==> src/rtl/mod16_rr_sched.sv <==
// Round-robin scheduler sharing one 2-cycle registered 16-bit modulus unit among NREQ
// requesters; tags each in-flight operation and returns the registered result to its issuer.
module mod16_rr_sched #(
    parameter int unsigned NREQ = 4,
    parameter int unsigned LAT  = 2
) (
    input  logic                 clk,
    input  logic                 rst_n,
    input  logic [NREQ-1:0]      req_valid,
    input  logic [16*NREQ-1:0]   req_a,
    input  logic [16*NREQ-1:0]   req_b,
    output logic [NREQ-1:0]      req_ready,
    input  logic                 hold,
    output logic [15:0]          mod_a,
    output logic [15:0]          mod_b,
    input  logic [15:0]          mod_result,
    output logic [NREQ-1:0]      rsp_valid,
    output logic [15:0]          rsp_result,
    output logic                 rsp_dz,
    output logic                 idle
);

    localparam int unsigned TW = $clog2(NREQ);
    localparam logic [NREQ-1:0] OneHotLsb = NREQ'(1);

    logic [TW-1:0]          ptr_q, ptr_d;
    logic                   grant;
    logic [TW-1:0]          win;
    logic [TW:0]            cand;
    logic                   dz_in;

    logic [LAT-1:0]         pipe_vld_q;
    logic [LAT-1:0][TW-1:0] pipe_tag_q;
    logic [LAT-1:0]         pipe_dz_q;

    // Search from ptr_q upward, wrapping modulo NREQ; first valid requester wins.
    always_comb begin
        grant = 1'b0;
        win   = '0;
        cand  = '0;
        for (int unsigned k = 0; k < NREQ; k++) begin
            cand = {1'b0, ptr_q} + (TW+1)'(k);
            if (cand >= (TW+1)'(NREQ)) begin
                cand = cand - (TW+1)'(NREQ);
            end
            if (!grant && req_valid[cand[TW-1:0]]) begin
                grant = 1'b1;
                win   = cand[TW-1:0];
            end
        end
        if (hold || !rst_n) begin
            grant = 1'b0;
        end
    end

    always_comb begin
        req_ready = grant ? (OneHotLsb << win) : '0;
        ptr_d     = ptr_q;
        if (grant) begin
            ptr_d = (win == TW'(NREQ - 1)) ? '0 : win + TW'(1);
        end
    end

    always_comb begin
        mod_a = 16'h0;
        mod_b = 16'h0;
        for (int i = 0; i < int'(NREQ); i++) begin
            if (req_ready[i]) begin
                mod_a = req_a[16*i +: 16];
                mod_b = req_b[16*i +: 16];
            end
        end
        dz_in = (mod_b == 16'h0);
    end

    always_ff @(posedge clk) begin
        if (!rst_n) begin
            ptr_q      <= '0;
            pipe_vld_q <= '0;
        end else begin
            ptr_q      <= ptr_d;
            pipe_vld_q <= {pipe_vld_q[LAT-2:0], grant};
        end
    end

    // Tag and divide-by-zero flag only matter alongside a set valid bit.
    always_ff @(posedge clk) begin
        pipe_tag_q <= {pipe_tag_q[LAT-2:0], win};
        pipe_dz_q  <= {pipe_dz_q[LAT-2:0], dz_in};
    end

    always_ff @(posedge clk) begin
        if (!rst_n) begin
            rsp_valid  <= '0;
            rsp_result <= 16'h0;
            rsp_dz     <= 1'b0;
        end else if (pipe_vld_q[LAT-1]) begin
            rsp_valid  <= OneHotLsb << pipe_tag_q[LAT-1];
            rsp_result <= mod_result;
            rsp_dz     <= pipe_dz_q[LAT-1];
        end else begin
            rsp_valid  <= '0;
        end
    end

    assign idle = ~|pipe_vld_q & ~|req_ready & ~|rsp_valid;

endmodule

==> config.mk <==
export PLATFORM = asap7
export DESIGN_NAME = mod16_rr_sched
export DESIGN_NICKNAME = d
export VERILOG_FILES = /design/src/rtl/mod16_rr_sched.sv
export SDC_FILE = /design/constraint.sdc
export NUM_CORES = 1
export LEC_CHECK = 0
export BUFFER_PORTS_ARGS = -buffer_cell BUFx3_ASAP7_75t_R
export CAP_MARGIN = 10
export CORE_MARGIN = 1.5
export CORE_UTILIZATION = 25
export CORNER = TC
export CTS_BUF_LIST = BUFx4_ASAP7_75t_R BUFx8_ASAP7_75t_R
export DETAILED_ROUTE_END_ITERATION = 7
export PLACE_DENSITY = 0.51
export SLEW_MARGIN = 10
export SYNTH_ARGS = -nofsm -noshare
export SYNTH_HDL_FRONTEND = slang
export SYNTH_SLANG_ARGS = --single-unit
==> constraint.sdc <==
# times in ps, capacitances in fF
create_clock -name clk -period 920 [get_ports clk]
set_clock_uncertainty 5 [all_clocks]
set_input_delay 184 -clock clk [delete_from_list [all_inputs] [get_ports clk]]
set_output_delay 184 -clock clk [all_outputs]
set_load 1 [all_outputs]
==> asap7_excerpts/config.mk <==
# From asap7/config.mk (excerpt)
# The design's config.mk overrides what is set with ?=.
export DONT_USE_CELLS          = *x1p*_ASAP7* *xp*_ASAP7*
export DONT_USE_CELLS          += SDF* ICG*
export IO_PLACER_H             ?= M4
export IO_PLACER_V             ?= M5
export MIN_ROUTING_LAYER       ?= M2
export MIN_CLK_ROUTING_LAYER   ?= M4
export MAX_ROUTING_LAYER       ?= M7
==> asap7_excerpts/tech.lef <==
# From asap7/lef/asap7_tech_1x_201209.lef (excerpt)
LAYER M2
  TYPE ROUTING ;
  DIRECTION HORIZONTAL ;
  WIDTH 0.018 ;
  PITCH 0.045 0.036 ;
END M2
LAYER M3
  TYPE ROUTING ;
  DIRECTION VERTICAL ;
  PITCH 0.036 ;
  WIDTH 0.018 ;
END M3
LAYER M4
  TYPE ROUTING ;
  DIRECTION HORIZONTAL ;
  PITCH 0.048 ;
  WIDTH 0.024 ;
END M4
LAYER M5
  TYPE ROUTING ;
  DIRECTION VERTICAL ;
  PITCH 0.048 ;
  WIDTH 0.024 ;
END M5
LAYER M6
  TYPE ROUTING ;
  DIRECTION HORIZONTAL ;
  PITCH 0.064 ;
  WIDTH 0.032 ;
END M6
LAYER M7
  TYPE ROUTING ;
  DIRECTION VERTICAL ;
  PITCH 0.064 ;
  WIDTH 0.032 ;
  TYPE ROUTING ;
  DIRECTION VERTICAL ;
END M7
# From asap7/lef/asap7sc7p5t_28_R_1x_220121a.lef (excerpt)
SITE asap7sc7p5t
  CLASS CORE ;
  SIZE 0.054 BY 0.270 ;
END asap7sc7p5t
==> asap7_excerpts/setRC.tcl <==
# From asap7/setRC.tcl (excerpt)
# kohm/um and fF/um, for estimates until the routed wires are extracted.
set_layer_rc -layer M2 -resistance 4.62311E-02 -capacitance 1.84542E-01
set_layer_rc -layer M3 -resistance 3.63251E-02 -capacitance 1.53955E-01
set_layer_rc -layer M4 -resistance 2.03083E-02 -capacitance 1.89434E-01
set_layer_rc -layer M5 -resistance 1.93005E-02 -capacitance 1.71593E-01
set_layer_rc -layer M6 -resistance 1.18619E-02 -capacitance 1.76146E-01
set_layer_rc -layer M7 -resistance 1.25311E-02 -capacitance 1.47030E-01
set_wire_rc -signal -resistance 3.23151E-02 -capacitance 1.73323E-01
set_wire_rc -clock -resistance 5.13971E-02 -capacitance 1.44549E-01
==> asap7_excerpts/cells.lib <==
/* An excerpt, not the whole library; the values are those that the flow read. Cells: for some kinds
   of gate, the type with the most instances after synthesis of run 1. Some cells of the worst setup
   path after layout of run 1 are included. Some of that path's arcs have their delay table, with
   only the index points near the path's slews and loads. Where several tables fit an arc's edges,
   the slowest sets its delay; tables that set no delay on this path are left out. Further tables
   are examples, with their first few index points only. All files have the units and conditions of
   the first. Everything else is left out. */
/* asap7/lib/NLDM/asap7sc7p5t_AO_RVT_TT_nldm_211120.lib.gz */
library (asap7sc7p5t_AO_RVT_TT_nldm_211120) {
  delay_model : table_lookup;
  capacitive_load_unit (1,ff);
  leakage_power_unit : "1pW";
  time_unit : "1ps";
  voltage_unit : "1V";
  input_threshold_pct_fall : 50;
  input_threshold_pct_rise : 50;
  nom_temperature : 25;
  nom_voltage : 0.7;
  output_threshold_pct_fall : 50;
  output_threshold_pct_rise : 50;
  slew_lower_threshold_pct_fall : 10;
  slew_lower_threshold_pct_rise : 10;
  slew_upper_threshold_pct_fall : 90;
  slew_upper_threshold_pct_rise : 90;
  operating_conditions (PVT_0P7V_25C) {
    process : 1;
    temperature : 25;
    voltage : 0.7;
  }
  lu_table_template (delay_template_7x7_x1) {
    variable_1 : input_net_transition;
    variable_2 : total_output_net_capacitance;
  }
  cell (AO221x1_ASAP7_75t_R) {
    area : 0.1458;
    pin (Y) {
      direction : output;
      function : "(A1 * A2) + (B1 * B2) + (C)";
      timing () {
        related_pin : "A2";
        timing_sense : positive_unate;
        timing_type : combinational;
        when : "(A1 * B1 * !B2 * !C)";
        cell_rise (delay_template_7x7_x1) {
          index_1 ("20, 40, 80");
          index_2 ("5.76, 11.52, 23.04");
          values ( \
            "51.4997, 74.4856, 120.037", \
            "56.1199, 79.1293, 124.623", \
            "63.4792, 86.5644, 132.143" \
          );
        }
      }
      timing () {
        related_pin : "C";
        timing_sense : positive_unate;
        timing_type : combinational;
        when : "(A1 * !A2 * B1 * !B2)";
        cell_fall (delay_template_7x7_x1) {
          index_1 ("10, 20");
          index_2 ("0.72, 1.44, 2.88");
          values ( \
            "30.5744, 34.1732, 40.1273", \
            "33.0316, 36.6469, 42.5917" \
          );
        }
      }
    }
    pin (A1) {
      direction : input;
      capacitance : 0.47191;
    }
    pin (A2) {
      direction : input;
      capacitance : 0.437606;
    }
    pin (B1) {
      direction : input;
      capacitance : 0.517836;
    }
    pin (B2) {
      direction : input;
      capacitance : 0.484954;
    }
    pin (C) {
      direction : input;
      capacitance : 0.481658;
    }
  }
  cell (AO32x1_ASAP7_75t_R) {
    area : 0.11664;
    leakage_power () {
      value : 118.948;
    }
    pin (Y) {
      direction : output;
      function : "(A1 * A2 * A3) + (B1 * B2)";
    }
    pin (A1) {
      direction : input;
      capacitance : 0.502399;
    }
    pin (A2) {
      direction : input;
      capacitance : 0.416872;
    }
    pin (A3) {
      direction : input;
      capacitance : 0.465327;
    }
    pin (B1) {
      direction : input;
      capacitance : 0.443051;
    }
    pin (B2) {
      direction : input;
      capacitance : 0.401133;
    }
  }
}
/* asap7/lib/NLDM/asap7sc7p5t_INVBUF_RVT_TT_nldm_220122.lib.gz */
library (asap7sc7p5t_INVBUF_RVT_TT_nldm_211120) {
  lu_table_template (delay_template_7x7_x1) {
    variable_1 : input_net_transition;
    variable_2 : total_output_net_capacitance;
  }
  cell (BUFx3_ASAP7_75t_R) {
    area : 0.08748;
    pin (Y) {
      direction : output;
      function : "A";
      timing () {
        related_pin : "A";
        timing_sense : positive_unate;
        timing_type : combinational;
        cell_fall (delay_template_7x7_x1) {
          index_1 ("5, 10, 20, 40");
          index_2 ("1.44, 2.88, 5.76");
          values ( \
            "16.6395, 18.8667, 22.6254", \
            "18.3329, 20.5664, 24.3236", \
            "22.0225, 24.2364, 27.9728", \
            "28.2286, 30.5576, 34.4179" \
          );
        }
      }
    }
    pin (A) {
      direction : input;
      capacitance : 0.62959;
    }
  }
  cell (INVx1_ASAP7_75t_R) {
    area : 0.04374;
    leakage_power () {
      value : 51.1588;
    }
    pin (Y) {
      direction : output;
      function : "!A";
      timing () {
        related_pin : "A";
        timing_sense : negative_unate;
        timing_type : combinational;
        cell_rise (delay_template_7x7_x1) {
          index_1 ("10, 20, 40");
          index_2 ("2.88, 5.76, 11.52");
          values ( \
            "17.3129, 28.738, 51.4415", \
            "21.1646, 32.4575, 55.0418", \
            "28.2361, 39.9619, 62.513" \
          );
        }
      }
    }
    pin (A) {
      direction : input;
      capacitance : 0.619928;
    }
  }
  cell (INVx2_ASAP7_75t_R) {
    area : 0.05832;
    pin (Y) {
      direction : output;
      function : "!A";
      timing () {
        related_pin : "A";
        timing_sense : negative_unate;
        timing_type : combinational;
        cell_fall (delay_template_7x7_x1) {
          index_1 ("20, 40, 80");
          index_2 ("11.52, 23.04, 46.08");
          values ( \
            "27.4291, 46.1422, 83.5147", \
            "34.7631, 53.3924, 90.5851", \
            "46.77, 67.9027, 104.956" \
          );
        }
      }
    }
    pin (A) {
      direction : input;
      capacitance : 1.19281;
    }
  }
}
/* asap7/lib/NLDM/asap7sc7p5t_OA_RVT_TT_nldm_211120.lib.gz */
library (asap7sc7p5t_OA_RVT_TT_nldm_211120) {
  power_lut_template (power_template_7x7_x1) {
    variable_1 : input_transition_time;
    variable_2 : total_output_net_capacitance;
  }
  cell (OA211x2_ASAP7_75t_R) {
    area : 0.11664;
    leakage_power () {
      value : 158.446;
    }
    pin (Y) {
      direction : output;
      function : "(A1 * B * C) + (A2 * B * C)";
      internal_power () {
        related_pin : "C";
        when : "(!A1 * A2 * B)";
        rise_power (power_template_7x7_x1) {
          index_1 ("5, 10");
          index_2 ("1.44, 2.88, 5.76");
          values ( \
            "0.182451, 0.188444, 0.196101", \
            "0.18054, 0.186668, 0.194851" \
          );
        }
      }
    }
    pin (A1) {
      direction : input;
      capacitance : 0.488092;
    }
    pin (A2) {
      direction : input;
      capacitance : 0.516908;
    }
    pin (B) {
      direction : input;
      capacitance : 0.393812;
    }
    pin (C) {
      direction : input;
      capacitance : 0.404454;
    }
  }
}
/* asap7/lib/NLDM/asap7sc7p5t_SEQ_RVT_TT_nldm_220123.lib */
library (asap7sc7p5t_SEQ_RVT_TT_nldm_220123) {
  power_lut_template (passive_power_template_7x1) {
    variable_1 : input_transition_time;
  }
  cell (DFFHQNx1_ASAP7_75t_R) {
    area : 0.2916;
    leakage_power () {
      value : 229.737;
    }
    pin (QN) {
      direction : output;
      function : "IQN";
    }
    pin (CLK) {
      direction : input;
      capacitance : 0.474736;
      internal_power () {
        when : "(!D * !QN)";
        fall_power (passive_power_template_7x1) {
          index_1 ("5, 10");
          values ( \
            "0.573837, 0.570405" \
          );
        }
      }
    }
    pin (D) {
      direction : input;
      capacitance : 0.558822;
    }
    ff (IQN,IQNN) {
      clocked_on : "CLK";
      next_state : "!D";
    }
  }
}
/* asap7/lib/NLDM/asap7sc7p5t_SIMPLE_RVT_TT_nldm_211120.lib.gz */
library (asap7sc7p5t_SIMPLE_RVT_TT_nldm_211120) {
  lu_table_template (delay_template_7x7_x1) {
    variable_1 : input_net_transition;
    variable_2 : total_output_net_capacitance;
  }
  cell (AND2x2_ASAP7_75t_R) {
    area : 0.08748;
    pin (Y) {
      direction : output;
      function : "(A * B)";
      timing () {
        related_pin : "A";
        timing_sense : positive_unate;
        timing_type : combinational;
        cell_fall (delay_template_7x7_x1) {
          index_1 ("40, 80");
          index_2 ("5.76, 11.52, 23.04");
          values ( \
            "40.5906, 50.3558, 69.2527", \
            "51.0381, 60.9304, 79.8153" \
          );
        }
      }
    }
    pin (A) {
      direction : input;
      capacitance : 0.483326;
    }
    pin (B) {
      direction : input;
      capacitance : 0.526322;
    }
  }
  cell (OR2x2_ASAP7_75t_R) {
    area : 0.08748;
    leakage_power () {
      value : 150.186;
    }
    pin (Y) {
      direction : output;
      function : "(A) + (B)";
    }
    pin (A) {
      direction : input;
      capacitance : 0.506717;
    }
    pin (B) {
      direction : input;
      capacitance : 0.520764;
    }
  }
  cell (OR3x1_ASAP7_75t_R) {
    area : 0.08748;
    pin (Y) {
      direction : output;
      function : "(A) + (B) + (C)";
      timing () {
        related_pin : "C";
        timing_sense : positive_unate;
        timing_type : combinational;
        cell_rise (delay_template_7x7_x1) {
          index_1 ("80, 160");
          index_2 ("2.88, 5.76");
          values ( \
            "38.6719, 50.3791", \
            "46.7366, 58.2082" \
          );
        }
      }
    }
    pin (A) {
      direction : input;
      capacitance : 0.591509;
    }
    pin (B) {
      direction : input;
      capacitance : 0.553062;
    }
    pin (C) {
      direction : input;
      capacitance : 0.553348;
    }
  }
}
## Use of the excerpt's cells after synthesis of run 1

Instances and area:

| cell | count | area of all instances (um^2) |
|---|---|---|
| OA211x2 | 41 | 4.782 |
| INVx1 | 39 | 1.706 |
| DFFHQNx1 | 31 | 9.040 |
| AO32x1 | 27 | 3.149 |
| OR2x2 | 25 | 2.187 |
| AO221x1 | 22 | 3.208 |
| AND2x2 | 9 | 0.787 |
| OR3x1 | 5 | 0.437 |
| BUFx3 | 4 | 0.350 |
| INVx2 | 1 | 0.058 |
| other types (16) | 100 | 11.256 |
| total | 304 | 36.960 |

## Worst setup path after layout of run 1, arc by arc

Extracted parasitics: loads include the wires, and delays are computed at the effective capacitance, not at the whole load.

| launch | value |
|---|---|
| path type | input -> output |
| arrival at the input port | 184.0 ps |

Arc by arc:

| cell | timing arc | edge in and out | input wire delay (ps) | slew at the input (ps) | load (fF) | cell delay (ps) |
|---|---|---|---|---|---|---|
| BUFx3 | A -> Y | fall -> fall | 0.1 | 0.2 | 4.07 | 18.6 |
| INVx1 | A -> Y | fall -> rise | 0.4 | 14.5 | 3.36 | 20.8 |
| AO221x1 | A2 -> Y | rise -> rise | 0.1 | 33.5 | 15.26 | 91.0 |
| OR3x1 | C -> Y | rise -> rise | 0.9 | 145.5 | 4.89 | 53.0 |
| INVx2 | A -> Y | rise -> fall | 0.6 | 48.7 | 13.69 | 38.4 |
| AND2x2 | A -> Y | fall -> fall | 0.9 | 59.2 | 11.25 | 53.6 |
| AO22x1 | B1 -> Y | fall -> fall | 2.4 | 47.3 | 0.63 | 36.9 |
| AO221x1 | C -> Y | fall -> fall | 0.1 | 11.3 | 0.75 | 31.0 |
| BUFx3 | A -> Y | fall -> fall | 0.1 | 12.6 | 1.17 | 18.8 |

| at the end point | value |
|---|---|
| arrival | 551.8 ps |
| data required time | 731.0 ps |
| slack | 179.2 ps |

==> metrics.md, run 1 <==
| Metric | Value |
|---|---|
| Most frequent cells in the layout | `BUFx3 (209), OA211x2 (41), INVx1 (39)` |
| Min-delay src | `pipe_tag_q[1]` |
| Fin nets | `636` |
| Reg-to-Reg End | `pipe_dz_q[0]` |
| Slew Limit Fails | `0` |
| Vias in the first global route | `3817` |
| Yosys warnings | `1` |
| Chip Height | `15.2 um` |
| Largest net degree at the start of global routing | `43` |
| Grt peak-use layer | `M2` |
| DR vias/cell | `7.07` |
| R2r startpoint | `ptr_q[1]` |
| H-tree depth | `2` |
| Post-synthesis net count | `455` |
| Crit path kind | `in -> out` |
| Crit-path max FO | `22` |
| TritonCTS buffer count | `5` |
| Sequential Area | `9.04 um^2` |
| Non-filler cells, final | `574` |
| Hold Path Cell Cnt | `1` |
| Syn_area_per_cell | `0.122 um^2` |
| WL final | `1440 um` |
| Clk buf depth | `2` |
| Post-synthesis cell count | `304` |
| Top cell type's share of synthesized area | `0.245` |
| DR pass1 iterations | `4` |
| Root buffer cell | `BUFx4` |
| Leak | `56.4 nW` |
| Synth area leaders | `DFFHQNx1 (24%), OA211x2 (13%), AO221x1 (8.7%)` |
| Remaining DRCs | `0` |
| Iteration-0 DRC Markers | `106` |
| Multi-input combinational cell area | `22.9 um^2` |
| Hold worst-path end | `pipe_tag_q[3]` |
| Fin crit share | `0.805` |
| # IOs | `209` |
| Max frequency | `1.35 GHz` |
| Most common cell after layout, fill and taps aside | `BUFx3` |
| Share of post-route cells with drive strength above 1 | `0.648` |
| ANT nets after route | `0` |
| PD cells | `2240 nW/um^2` |
| Clock transition at the registers of the reported paths | `20 ps` |
| Area grow syn2layout | `49.9%` |
| Final worst path period need | `741 ps` |
| Hold Fails Final Rpt | `0` |
| Drt wl/cell | `2.51 um` |
| CP Launch Type | `input pin` |
| Critical Path RT | `731 ps` |
| Vias | `4058` |
| Max-slew headroom | `0.532` |
| Rows | `44` |
| Hpwl dp | `1170 um` |
| Worst slew pin tran | `150 ps` |
| Grt M3 use | `0.121` |
| Die X | `15.2 um` |
| Final setup viols | `0` |
| Setup WS pre-CTS | `179 ps` |
| GP Congestion | `0.571` |
| First-pass GRT wire length | `2110 um` |
| Tot GR Track Use | `0.0714` |
| FF-to-FF setup slack | `465 ps` |
| Cell area after layout | `55.4 um^2` |
| Mapped Area | `37.0 um^2` |
| Post-CTS Resized | `0` |
| Clock tree sinks | `31` |
| Post-place instance area | `54.6 um^2` |
| Hold crit path type | `reg -> reg` |
| Outcome | `complete, no violations` |
| Worst path arrival time | `552 ps` |
| Hold_buf cts | `0` |
| Placed Cells incl. Taps | `566` |
| Cell taking the most area after synthesis | `DFFHQNx1` |
| GR Util M2 | `0.143` |
| Gr ovfl total | `0` |
| WHS | `37.7 ps` |
| FF-to-FF path depth | `8` |
| Post-synthesis cell type count | `26` |
| Number of port buffers | `208` |
| Worst-Skew Late Latency | `53 ps` |
| Fill cells | `748` |
| Final worst slack | `179 ps` |
| Area of the core | `144 um^2` |
| Crit end category | `output pin` |
| Worst VDD drop | `0.000518 V` |
| Flops & latches, synth | `31` |
| Setup TNS | `0 ps` |
| Total Die Area | `230 um^2` |
| Global routing M4 resource utilization | `0.0544` |
| RSZ-0062 raised after global routing | `false` |
| Ant. Diodes | `0` |
| CTS tree | `done` |
| Setup bufs post-CTS | `0` |
| Sequential share of the synthesized area | `0.245` |
| Initial core utilization | `0.257` |
| Max_cap viols | `0` |
==> registers in the layout, indices dropped and copies added (netlist names) <==
register and cells:
rsp_valid 4, pipe_dz_q 2, rsp_result 16, rsp_dz 1
pipe_tag_q 4, ptr_q 2, pipe_vld_q 2
==> metal layers <==
metal	vias to the layer above	wire, um
M4	117	251
M2	2020	490
M1	1530	-
M6	0	0
M3	391	563
M7	-	0
M5	0	135
==> Yosys cell counts <==
cell type and instances:
OR2x2 25, NOR3x1 1, OR4x1 9, BUFx6f 5
AO22x1 2, NAND2x1 3, INVx1 39, INVx2 1
AO32x1 27, AO21x1 7, BUFx3 4, BUFx12f 1
OA21x2 10, OA211x2 41, BUFx2 24, AND4x1 6
BUFx4f 1, AND3x1 15, AOI221x1 2, OR3x1 5
AO221x1 22, AND2x2 9, OA31x2 12, OAI21x1 1
NOR2x1 1, DFFHQNx1 31
==> critical path, stage by stage <==
cell,delay (ps)
BUFx3,19
INVx1,21
AO221x1,91
OR3x1,53
INVx2,38
AND2x2,54
AO22x1,37
AO221x1,31
BUFx3,19
==> metrics by stage <==
step | power [W] | util
2_1_floorplan | 0.0000753 | -
3_3_place_gp | 0.0000976 | 0.380
3_5_place_dp | 0.0000977 | 0.380
4_1_cts | 0.000125 | 0.386
5_1_grt | 0.000128 | 0.386
6_report | 0.000124 | 0.386
==> power breakdown <==
part,internal [W],switching (W)
sequential,0.0000435,0.00000165
combinational,0.0000313,0.0000194
clock,0.0000141,0.0000139
==> final cells by class <==
cell class	instances	share of cell area
multi-input combinational	198	0.414
timing repair buffer	209	0.330
sequential	31	0.163
tap	88	0.0463
inverter	40	0.0318
clock buffer	6	0.0124
clock inverter	2	0.00237
==> worst max-delay path by stage <==
stage / start / to / slack, ps / cells after the start
final: req_valid[3] / mod_a[11] / 179 / 9
after global routing: req_valid[3] / mod_a[11] / 157 / 9
after CTS: req_valid[3] / mod_a[11] / 179 / 9
after detailed placement: req_valid[3] / mod_a[11] / 179 / 9
after global placement: req_valid[3] / mod_a[11] / 189 / 9
after floorplan: req_valid[0] / mod_a[10] / 277 / 10
==> logic make-up after synthesis <==
family          after synthesis  synth area share
flops                        31             0.245
simple gates                 74             0.183
compound gates              124             0.438
buf+inv                      75             0.135
No activity file was read; power rests on OpenSTA's default activity.
==> run 2: changes to the inputs <==
==> constraint.sdc (replaced) <==
# times in ps, capacitances in fF
create_clock -name clk -period 750 [get_ports clk]
set_clock_uncertainty 5 [all_clocks]
set_input_delay 150 -clock clk [delete_from_list [all_inputs] [get_ports clk]]
set_output_delay 150 -clock clk [all_outputs]
set_load 1 [all_outputs]
==> metrics.md, run 2 (same netlist as run 1, synthesis figures left out) <==
| Metric | Value |
|---|---|
| Outcome | `complete, no violations (unchanged)` |
| Fill cells | `774 (was 748)` |
| Hold crit path type | `reg -> reg (unchanged)` |
| Worst slew pin tran | `145 ps (was 150 ps)` |
| Clock transition at the registers of the reported paths | `21 ps (was 20 ps)` |
| Clock tree sinks | `31 (unchanged)` |
| Chip Height | `15.2 um (unchanged)` |
| Max_cap viols | `0 (unchanged)` |
| Number of port buffers | `208 (unchanged)` |
| Die X | `15.2 um (unchanged)` |
| Area of the core | `144 um^2 (unchanged)` |
| WP buf/inv | `5 (was 4)` |
| Tot GR Track Use | `0.0708 (was 0.0714)` |
| PD cells | `2730 nW/um^2 (was 2240 nW/um^2)` |
| First-pass GRT wire length | `2080 um (was 2110 um)` |
| Reg power frac | `0.364 (was 0.365)` |
| Slowest CP cell | `OR3x1 (was AO221x1)` |
| Root buffer cell | `BUFx4 (unchanged)` |
| CP Depth | `10 (was 9)` |
| DR vias/cell | `6.87 (was 7.07)` |
| Remaining DRCs | `0 (unchanged)` |
| RSZ-0062 raised after global routing | `false (unchanged)` |
| Largest reg by FF count | `rsp_result (unchanged)` |
| Clk buf depth | `2 (unchanged)` |
| Gr ovfl total | `0 (unchanged)` |
| Leak | `56.9 nW (was 56.4 nW)` |
| FF-to-FF path depth | `9 (was 8)` |
| Max frequency | `1.49 GHz` |
| Worst VDD drop | `0.00101 V (was 0.000518 V)` |
| Internal power | `0.000109 W (was 0.0000889 W)` |
| Hold_buf cts | `0 (unchanged)` |
| Setup WS pre-CTS | `76.0 ps (was 179 ps)` |
| Hold Fails Final Rpt | `0 (unchanged)` |
| Crit path max-delay family | `simple AND/OR/NAND/NOR gates (was compound AO/OA/AOI/OAI gates)` |
| GP Congestion | `0.571 (about the same)` |
| Comb power frac | `0.408 (was 0.409)` |
| CTS tree | `done (unchanged)` |
| Final worst path period need | `671 ps` |
| Hpwl dp | `1170 um (about the same)` |
| Final worst slack | `79.0 ps (was 179 ps)` |
| Top cell by count, worst path | `BUFx3` |
| Crit path kind | `in -> out (unchanged)` |
| Initial core utilization | `0.257 (unchanged)` |
| H-tree depth | `2 (unchanged)` |
| Net Sw Power | `0.0000428 W (was 0.0000349 W)` |
| Most frequent cells in the layout | `BUFx3 (212), OA211x2 (41), INVx1 (39) (was BUFx3 (209), OA211x2 (41), INVx1 (39))` |
| Iteration-0 DRC Markers | `117 (was 106)` |
| WL final | `1410 um (was 1440 um)` |
| TritonCTS buffer count | `5 (unchanged)` |
| CP Launch Type | `input pin (unchanged)` |
| Share of post-route cells with drive strength above 1 | `0.650 (was 0.648)` |
| Clock power share | `0.228 (was 0.226)` |
| Total Die Area | `230 um^2 (unchanged)` |
| Critical Path RT | `595 ps (was 731 ps)` |
| Vias in the first global route | `3927 (was 3817)` |
| Most common cell after layout, fill and taps aside | `BUFx3 (unchanged)` |
| Crit-path cells | `BUFx3, INVx1, AND4x1, BUFx3, OR3x1, INVx2, AND2x2, AO22x1, AO221x1, BUFx3 (was BUFx3, INVx1, AO221x1, OR3x1, INVx2, AND2x2, AO22x1, AO221x1, BUFx3)` |
| Area grow syn2layout | `50.7% (was 49.9%)` |
| DR pass1 iterations | `4 (unchanged)` |
| ANT nets after route | `0 (unchanged)` |
| Crit-path max FO | `22 (unchanged)` |
| Crit end category | `output pin (unchanged)` |
| Rows | `44 (unchanged)` |
| Fin crit share | `0.895` |
| Ant. Diodes | `0 (unchanged)` |
| Top flop regs | `rsp_result (16), pipe_tag_q (4), rsp_valid (4) (unchanged)` |
| Largest net degree at the start of global routing | `43 (unchanged)` |
| Post-CTS Resized | `0 (unchanged)` |
| Drt wl/cell | `2.44 um (was 2.51 um)` |
| # IOs | `209 (unchanged)` |
| Critical Path Max Stage Delay | `59 ps (was 91 ps)` |
| Setup TNS | `0 ps (unchanged)` |
| Fin nets | `639 (was 636)` |
| Max-slew headroom | `0.546 (was 0.532)` |
| Sw frac | `0.281 (was 0.282)` |
| Slew Limit Fails | `0 (unchanged)` |
| Vias | `3965 (was 4058)` |
| Setup bufs post-CTS | `0 (unchanged)` |
| Max reg flops | `16 (unchanged)` |
| Worst-Skew Late Latency | `54 ps (was 53 ps)` |
| Worst path arrival time | `516 ps (was 552 ps)` |
| Final setup viols | `0 (unchanged)` |
| Hold Path Cell Cnt | `1 (unchanged)` |
run 2: changes by cell type in the layout (fill, tap and decap cells not counted):
cell | previous run | this run
BUFx3 | 209 | 212
run 2: metal layers:
metal  up-vias  wire length, um  global-route usage
M7           -                0                   0
M6           0                0                   0
M5           0              145              0.0390
M4         106              236              0.0605
M3         322              540               0.120
M2        2001              486               0.134
M1        1536                -                   -
run 2: worst paths after layout:
kind                      start       endpoint  slack, ps
hold reg to reg   pipe_tag_q[0]  pipe_tag_q[2]         38
setup / recovery   req_valid[3]      mod_a[11]         79
setup reg to reg       ptr_q[1]   pipe_dz_q[0]        288
hold / removal    pipe_tag_q[0]  pipe_tag_q[2]         38
run 2: through the flow:
stage               area, um^2  utilization  total power (W)  cells  hold WS [ps]
CTS                       55.7        0.387         0.000154    577          37.7
global route              55.7        0.387         0.000158    577          38.4
floorplan                 37.0            -        0.0000924    304          37.4
detailed placement        54.9        0.382         0.000120    569          37.7
global placement          54.9        0.382         0.000120    569          37.9
finish                    55.7        0.387         0.000152    577          37.7
run 2: area by class of cell:
type                            count  area, um^2  share of cell area
Tap cell                           88        2.57              0.0461
Inverter                           40        1.76              0.0317
Clock buffer                        6       0.685              0.0123
Multi-Input combinational cell    198        22.9               0.412
Clock inverter                      2       0.131             0.00236
Timing Repair Buffer              212        18.5               0.333
Sequential cell                    31        9.04               0.162
run 2: power groups by stage:
stage	Clock [W]	Sequential (W)	Combinational (W)
CTS	0.0000355	0.0000554	0.0000627
floorplan	0	0.0000564	0.0000359
finish	0.0000346	0.0000554	0.0000621
global route	0.0000371	0.0000556	0.0000653
global placement	0	0.0000574	0.0000623
detailed placement	0	0.0000574	0.0000625
==> run 3: changes to the inputs <==
--- a/config.mk
+++ b/config.mk
@@ -12,7 +12,7 @@
 export CORNER = TC
 export CTS_BUF_LIST = BUFx4_ASAP7_75t_R BUFx8_ASAP7_75t_R
 export DETAILED_ROUTE_END_ITERATION = 7
-export PLACE_DENSITY = 0.51
+export PLACE_DENSITY = 0.62
 export SLEW_MARGIN = 10
 export SYNTH_ARGS = -nofsm -noshare
 export SYNTH_HDL_FRONTEND = slang
==> metrics.md, run 3 (same netlist as run 1, synthesis figures left out) <==
| Metric | Value |
|---|---|
| Outcome | `complete, no violations (unchanged)` |
| Comb power frac | `0.413 (was 0.408)` |
| Crit end category | `output pin (unchanged)` |
| R2r startpoint | `ptr_q[1] (unchanged)` |
| Max-slew headroom | `0.556 (was 0.546)` |
| Final setup viols | `0 (unchanged)` |
| Placed Cells incl. Taps | `568 (was 569)` |
| Setup WS pre-CTS | `107 ps (was 76.0 ps)` |
| DR vias/cell | `7.03 (was 6.87)` |
| Net Sw Power | `0.0000421 W (was 0.0000428 W)` |
| Vias in the first global route | `3859 (was 3927)` |
| Worst VDD drop | `0.000814 V (was 0.00101 V)` |
| DR pass1 iterations | `5 (was 4)` |
| TritonCTS buffer count | `5 (unchanged)` |
| Reg power frac | `0.367 (was 0.364)` |
| Ant. Diodes | `0 (unchanged)` |
| Worst-Skew Late Latency | `53 ps (was 54 ps)` |
| Leak | `56.7 nW (was 56.9 nW)` |
| Largest reg by FF count | `rsp_result (unchanged)` |
| Top cell by count, worst path | `BUFx3 (unchanged)` |
| WL final | `1420 um (was 1410 um)` |
| Rows | `44 (unchanged)` |
| Tot GR Track Use | `0.0704 (was 0.0708)` |
| Initial core utilization | `0.257 (unchanged)` |
| Clk buf depth | `2 (unchanged)` |
| CTS tree | `done (unchanged)` |
| Max frequency | `1.55 GHz (was 1.49 GHz)` |
| Area of the core | `144 um^2 (unchanged)` |
| Final worst slack | `103 ps (was 79.0 ps)` |
| CP Launch Type | `input pin (unchanged)` |
| Worst path arrival time | `492 ps (was 516 ps)` |
| Crit-path max FO | `22 (unchanged)` |
| Fin crit share | `0.862 (was 0.895)` |
| CP Launch Point | `req_valid[3] (unchanged)` |
| Chip Height | `15.2 um (unchanged)` |
| Post-CTS Resized | `0 (unchanged)` |
| Slew Limit Fails | `0 (unchanged)` |
| Max reg flops | `16 (unchanged)` |
| Clock transition at the registers of the reported paths | `19 ps (was 21 ps)` |
| Hold crit path type | `reg -> reg (unchanged)` |
| Setup TNS | `0 ps (unchanged)` |
| PD cells | `2720 nW/um^2 (was 2730 nW/um^2)` |
| Clock power share | `0.220 (was 0.228)` |
| Post-layout util | `0.387 (about the same)` |
| First-pass GRT wire length | `2060 um (was 2080 um)` |
| RSZ-0062 raised after global routing | `false (unchanged)` |
| Worst slew pin tran | `142 ps (was 145 ps)` |
| Sw frac | `0.279 (was 0.281)` |
| Gr ovfl total | `0 (unchanged)` |
| H-tree depth | `2 (unchanged)` |
| FF-to-FF path depth | `7 (was 9)` |
| ANT nets after route | `0 (unchanged)` |
| Iteration-0 DRC Markers | `169 (was 117)` |
| Critical Path Max Stage Delay | `78 ps (was 59 ps)` |
| Internal power | `0.000109 W (about the same)` |
| Worst setup endpoint | `mod_a[11] (unchanged)` |
| Setup bufs post-CTS | `0 (unchanged)` |
| Root buffer cell | `BUFx4 (unchanged)` |
| Clock tree sinks | `31 (unchanged)` |
| Vias | `4047 (was 3965)` |
| Hpwl dp | `1160 um (was 1170 um)` |
| Total Die Area | `230 um^2 (unchanged)` |
| Slowest CP cell | `AND3x1 (was OR3x1)` |
| GP Congestion | `0.579 (was 0.571)` |
| Drt wl/cell | `2.46 um (was 2.44 um)` |
| Non-filler cells, final | `576 (was 577)` |
| Die X | `15.2 um (unchanged)` |
| FF-to-FF setup slack | `332 ps (was 288 ps)` |
| Number of port buffers | `208 (unchanged)` |
| Crit path kind | `in -> out (unchanged)` |
| Fin nets | `638 (was 639)` |
| Reg-to-Reg End | `pipe_dz_q[0] (unchanged)` |
| Most common cell after layout, fill and taps aside | `BUFx3 (unchanged)` |
| Top flop regs | `rsp_result (16), pipe_tag_q (4), rsp_valid (4) (unchanged)` |
| Hold Fails Final Rpt | `0 (unchanged)` |
| Most frequent cells in the layout | `BUFx3 (211), OA211x2 (41), INVx1 (39) (was BUFx3 (212), OA211x2 (41), INVx1 (39))` |
| # IOs | `209 (unchanged)` |
| Crit-path cells | `BUFx3, INVx1, AND3x1, OR3x1, INVx2, AND2x2, AO22x1, AO221x1, BUFx3 (was BUFx3, INVx1, AND4x1, BUFx3, OR3x1, INVx2, AND2x2, AO22x1, AO221x1, BUFx3)` |
| Critical Path RT | `595 ps (about the same)` |
| Share of post-route cells with drive strength above 1 | `0.650 (about the same)` |
| Max_cap viols | `0 (unchanged)` |
| Final worst path period need | `647 ps (was 671 ps)` |
| Hold_buf cts | `0 (unchanged)` |
| Remaining DRCs | `0 (unchanged)` |
| Largest net degree at the start of global routing | `43 (unchanged)` |
| Area grow syn2layout | `50.3% (was 50.7%)` |
-- run 3: routing by layer --
layer / global-route usage / part of all wire / wire [um] / up-vias
M6: 0 / 0 / 0 / 0
M5: 0.0345 / 0.085 / 121 / 0
M1: - / - / - / 1534
M4: 0.0603 / 0.19 / 267 / 103
M7: 0 / 0 / 0 / -
M2: 0.141 / 0.35 / 492 / 2029
M3: 0.115 / 0.38 / 534 / 381
-- run 3: final cells by class --
cell class              count  area, um^2
clock inverters             1      0.0583
fillers                   725        88.2
flip-flops and latches     31        9.04
inverters                  40        1.76
clock buffers               7       0.714
repair buffers            211        18.5
well taps                  88        2.57
multi-input cells         198        22.9
-- run 3: power groups by stage --
stage	logic [W]	registers (W)	clock network, W
floorplan	0.0000359	0.0000564	0
global placement	0.0000623	0.0000573	0
detailed placement	0.0000627	0.0000573	0
CTS	0.0000629	0.0000554	0.0000340
global route	0.0000654	0.0000555	0.0000355
finish	0.0000625	0.0000554	0.0000333
-- run 3: per-stage QoR --
step                hold slack, ps  power (W)  cell area [um^2]
floorplan                     37.4  0.0000924              37.0
global placement              37.7   0.000120              54.8
detailed placement            37.7   0.000120              54.8
CTS                           37.8   0.000152              55.5
global route                  39.2   0.000156              55.5
finish                        37.8   0.000151              55.5
-- run 3: worst max-delay path, delay by kind of cell --
family / cells / cell delay, ps
buf+inv: 4 / 94
simple gates: 3 / 171
compound gates: 2 / 68
-- run 3: worst min-delay path by stage --
| stage | startpoint | endpoint | slack (ps) | depth (start not counted) |
|---|---|---|---|---|
| 5_1_grt | pipe_dz_q[0] | pipe_dz_q[1] | 39 | 1 |
| 4_1_cts | pipe_tag_q[0] | pipe_tag_q[2] | 38 | 1 |
| 2_1_floorplan | pipe_dz_q[0] | pipe_dz_q[1] | 37 | 1 |
| 3_3_place_gp | pipe_tag_q[1] | pipe_tag_q[3] | 38 | 1 |
| 3_5_place_dp | pipe_tag_q[0] | pipe_tag_q[2] | 38 | 1 |
| 6_report | pipe_tag_q[0] | pipe_tag_q[2] | 38 | 1 |
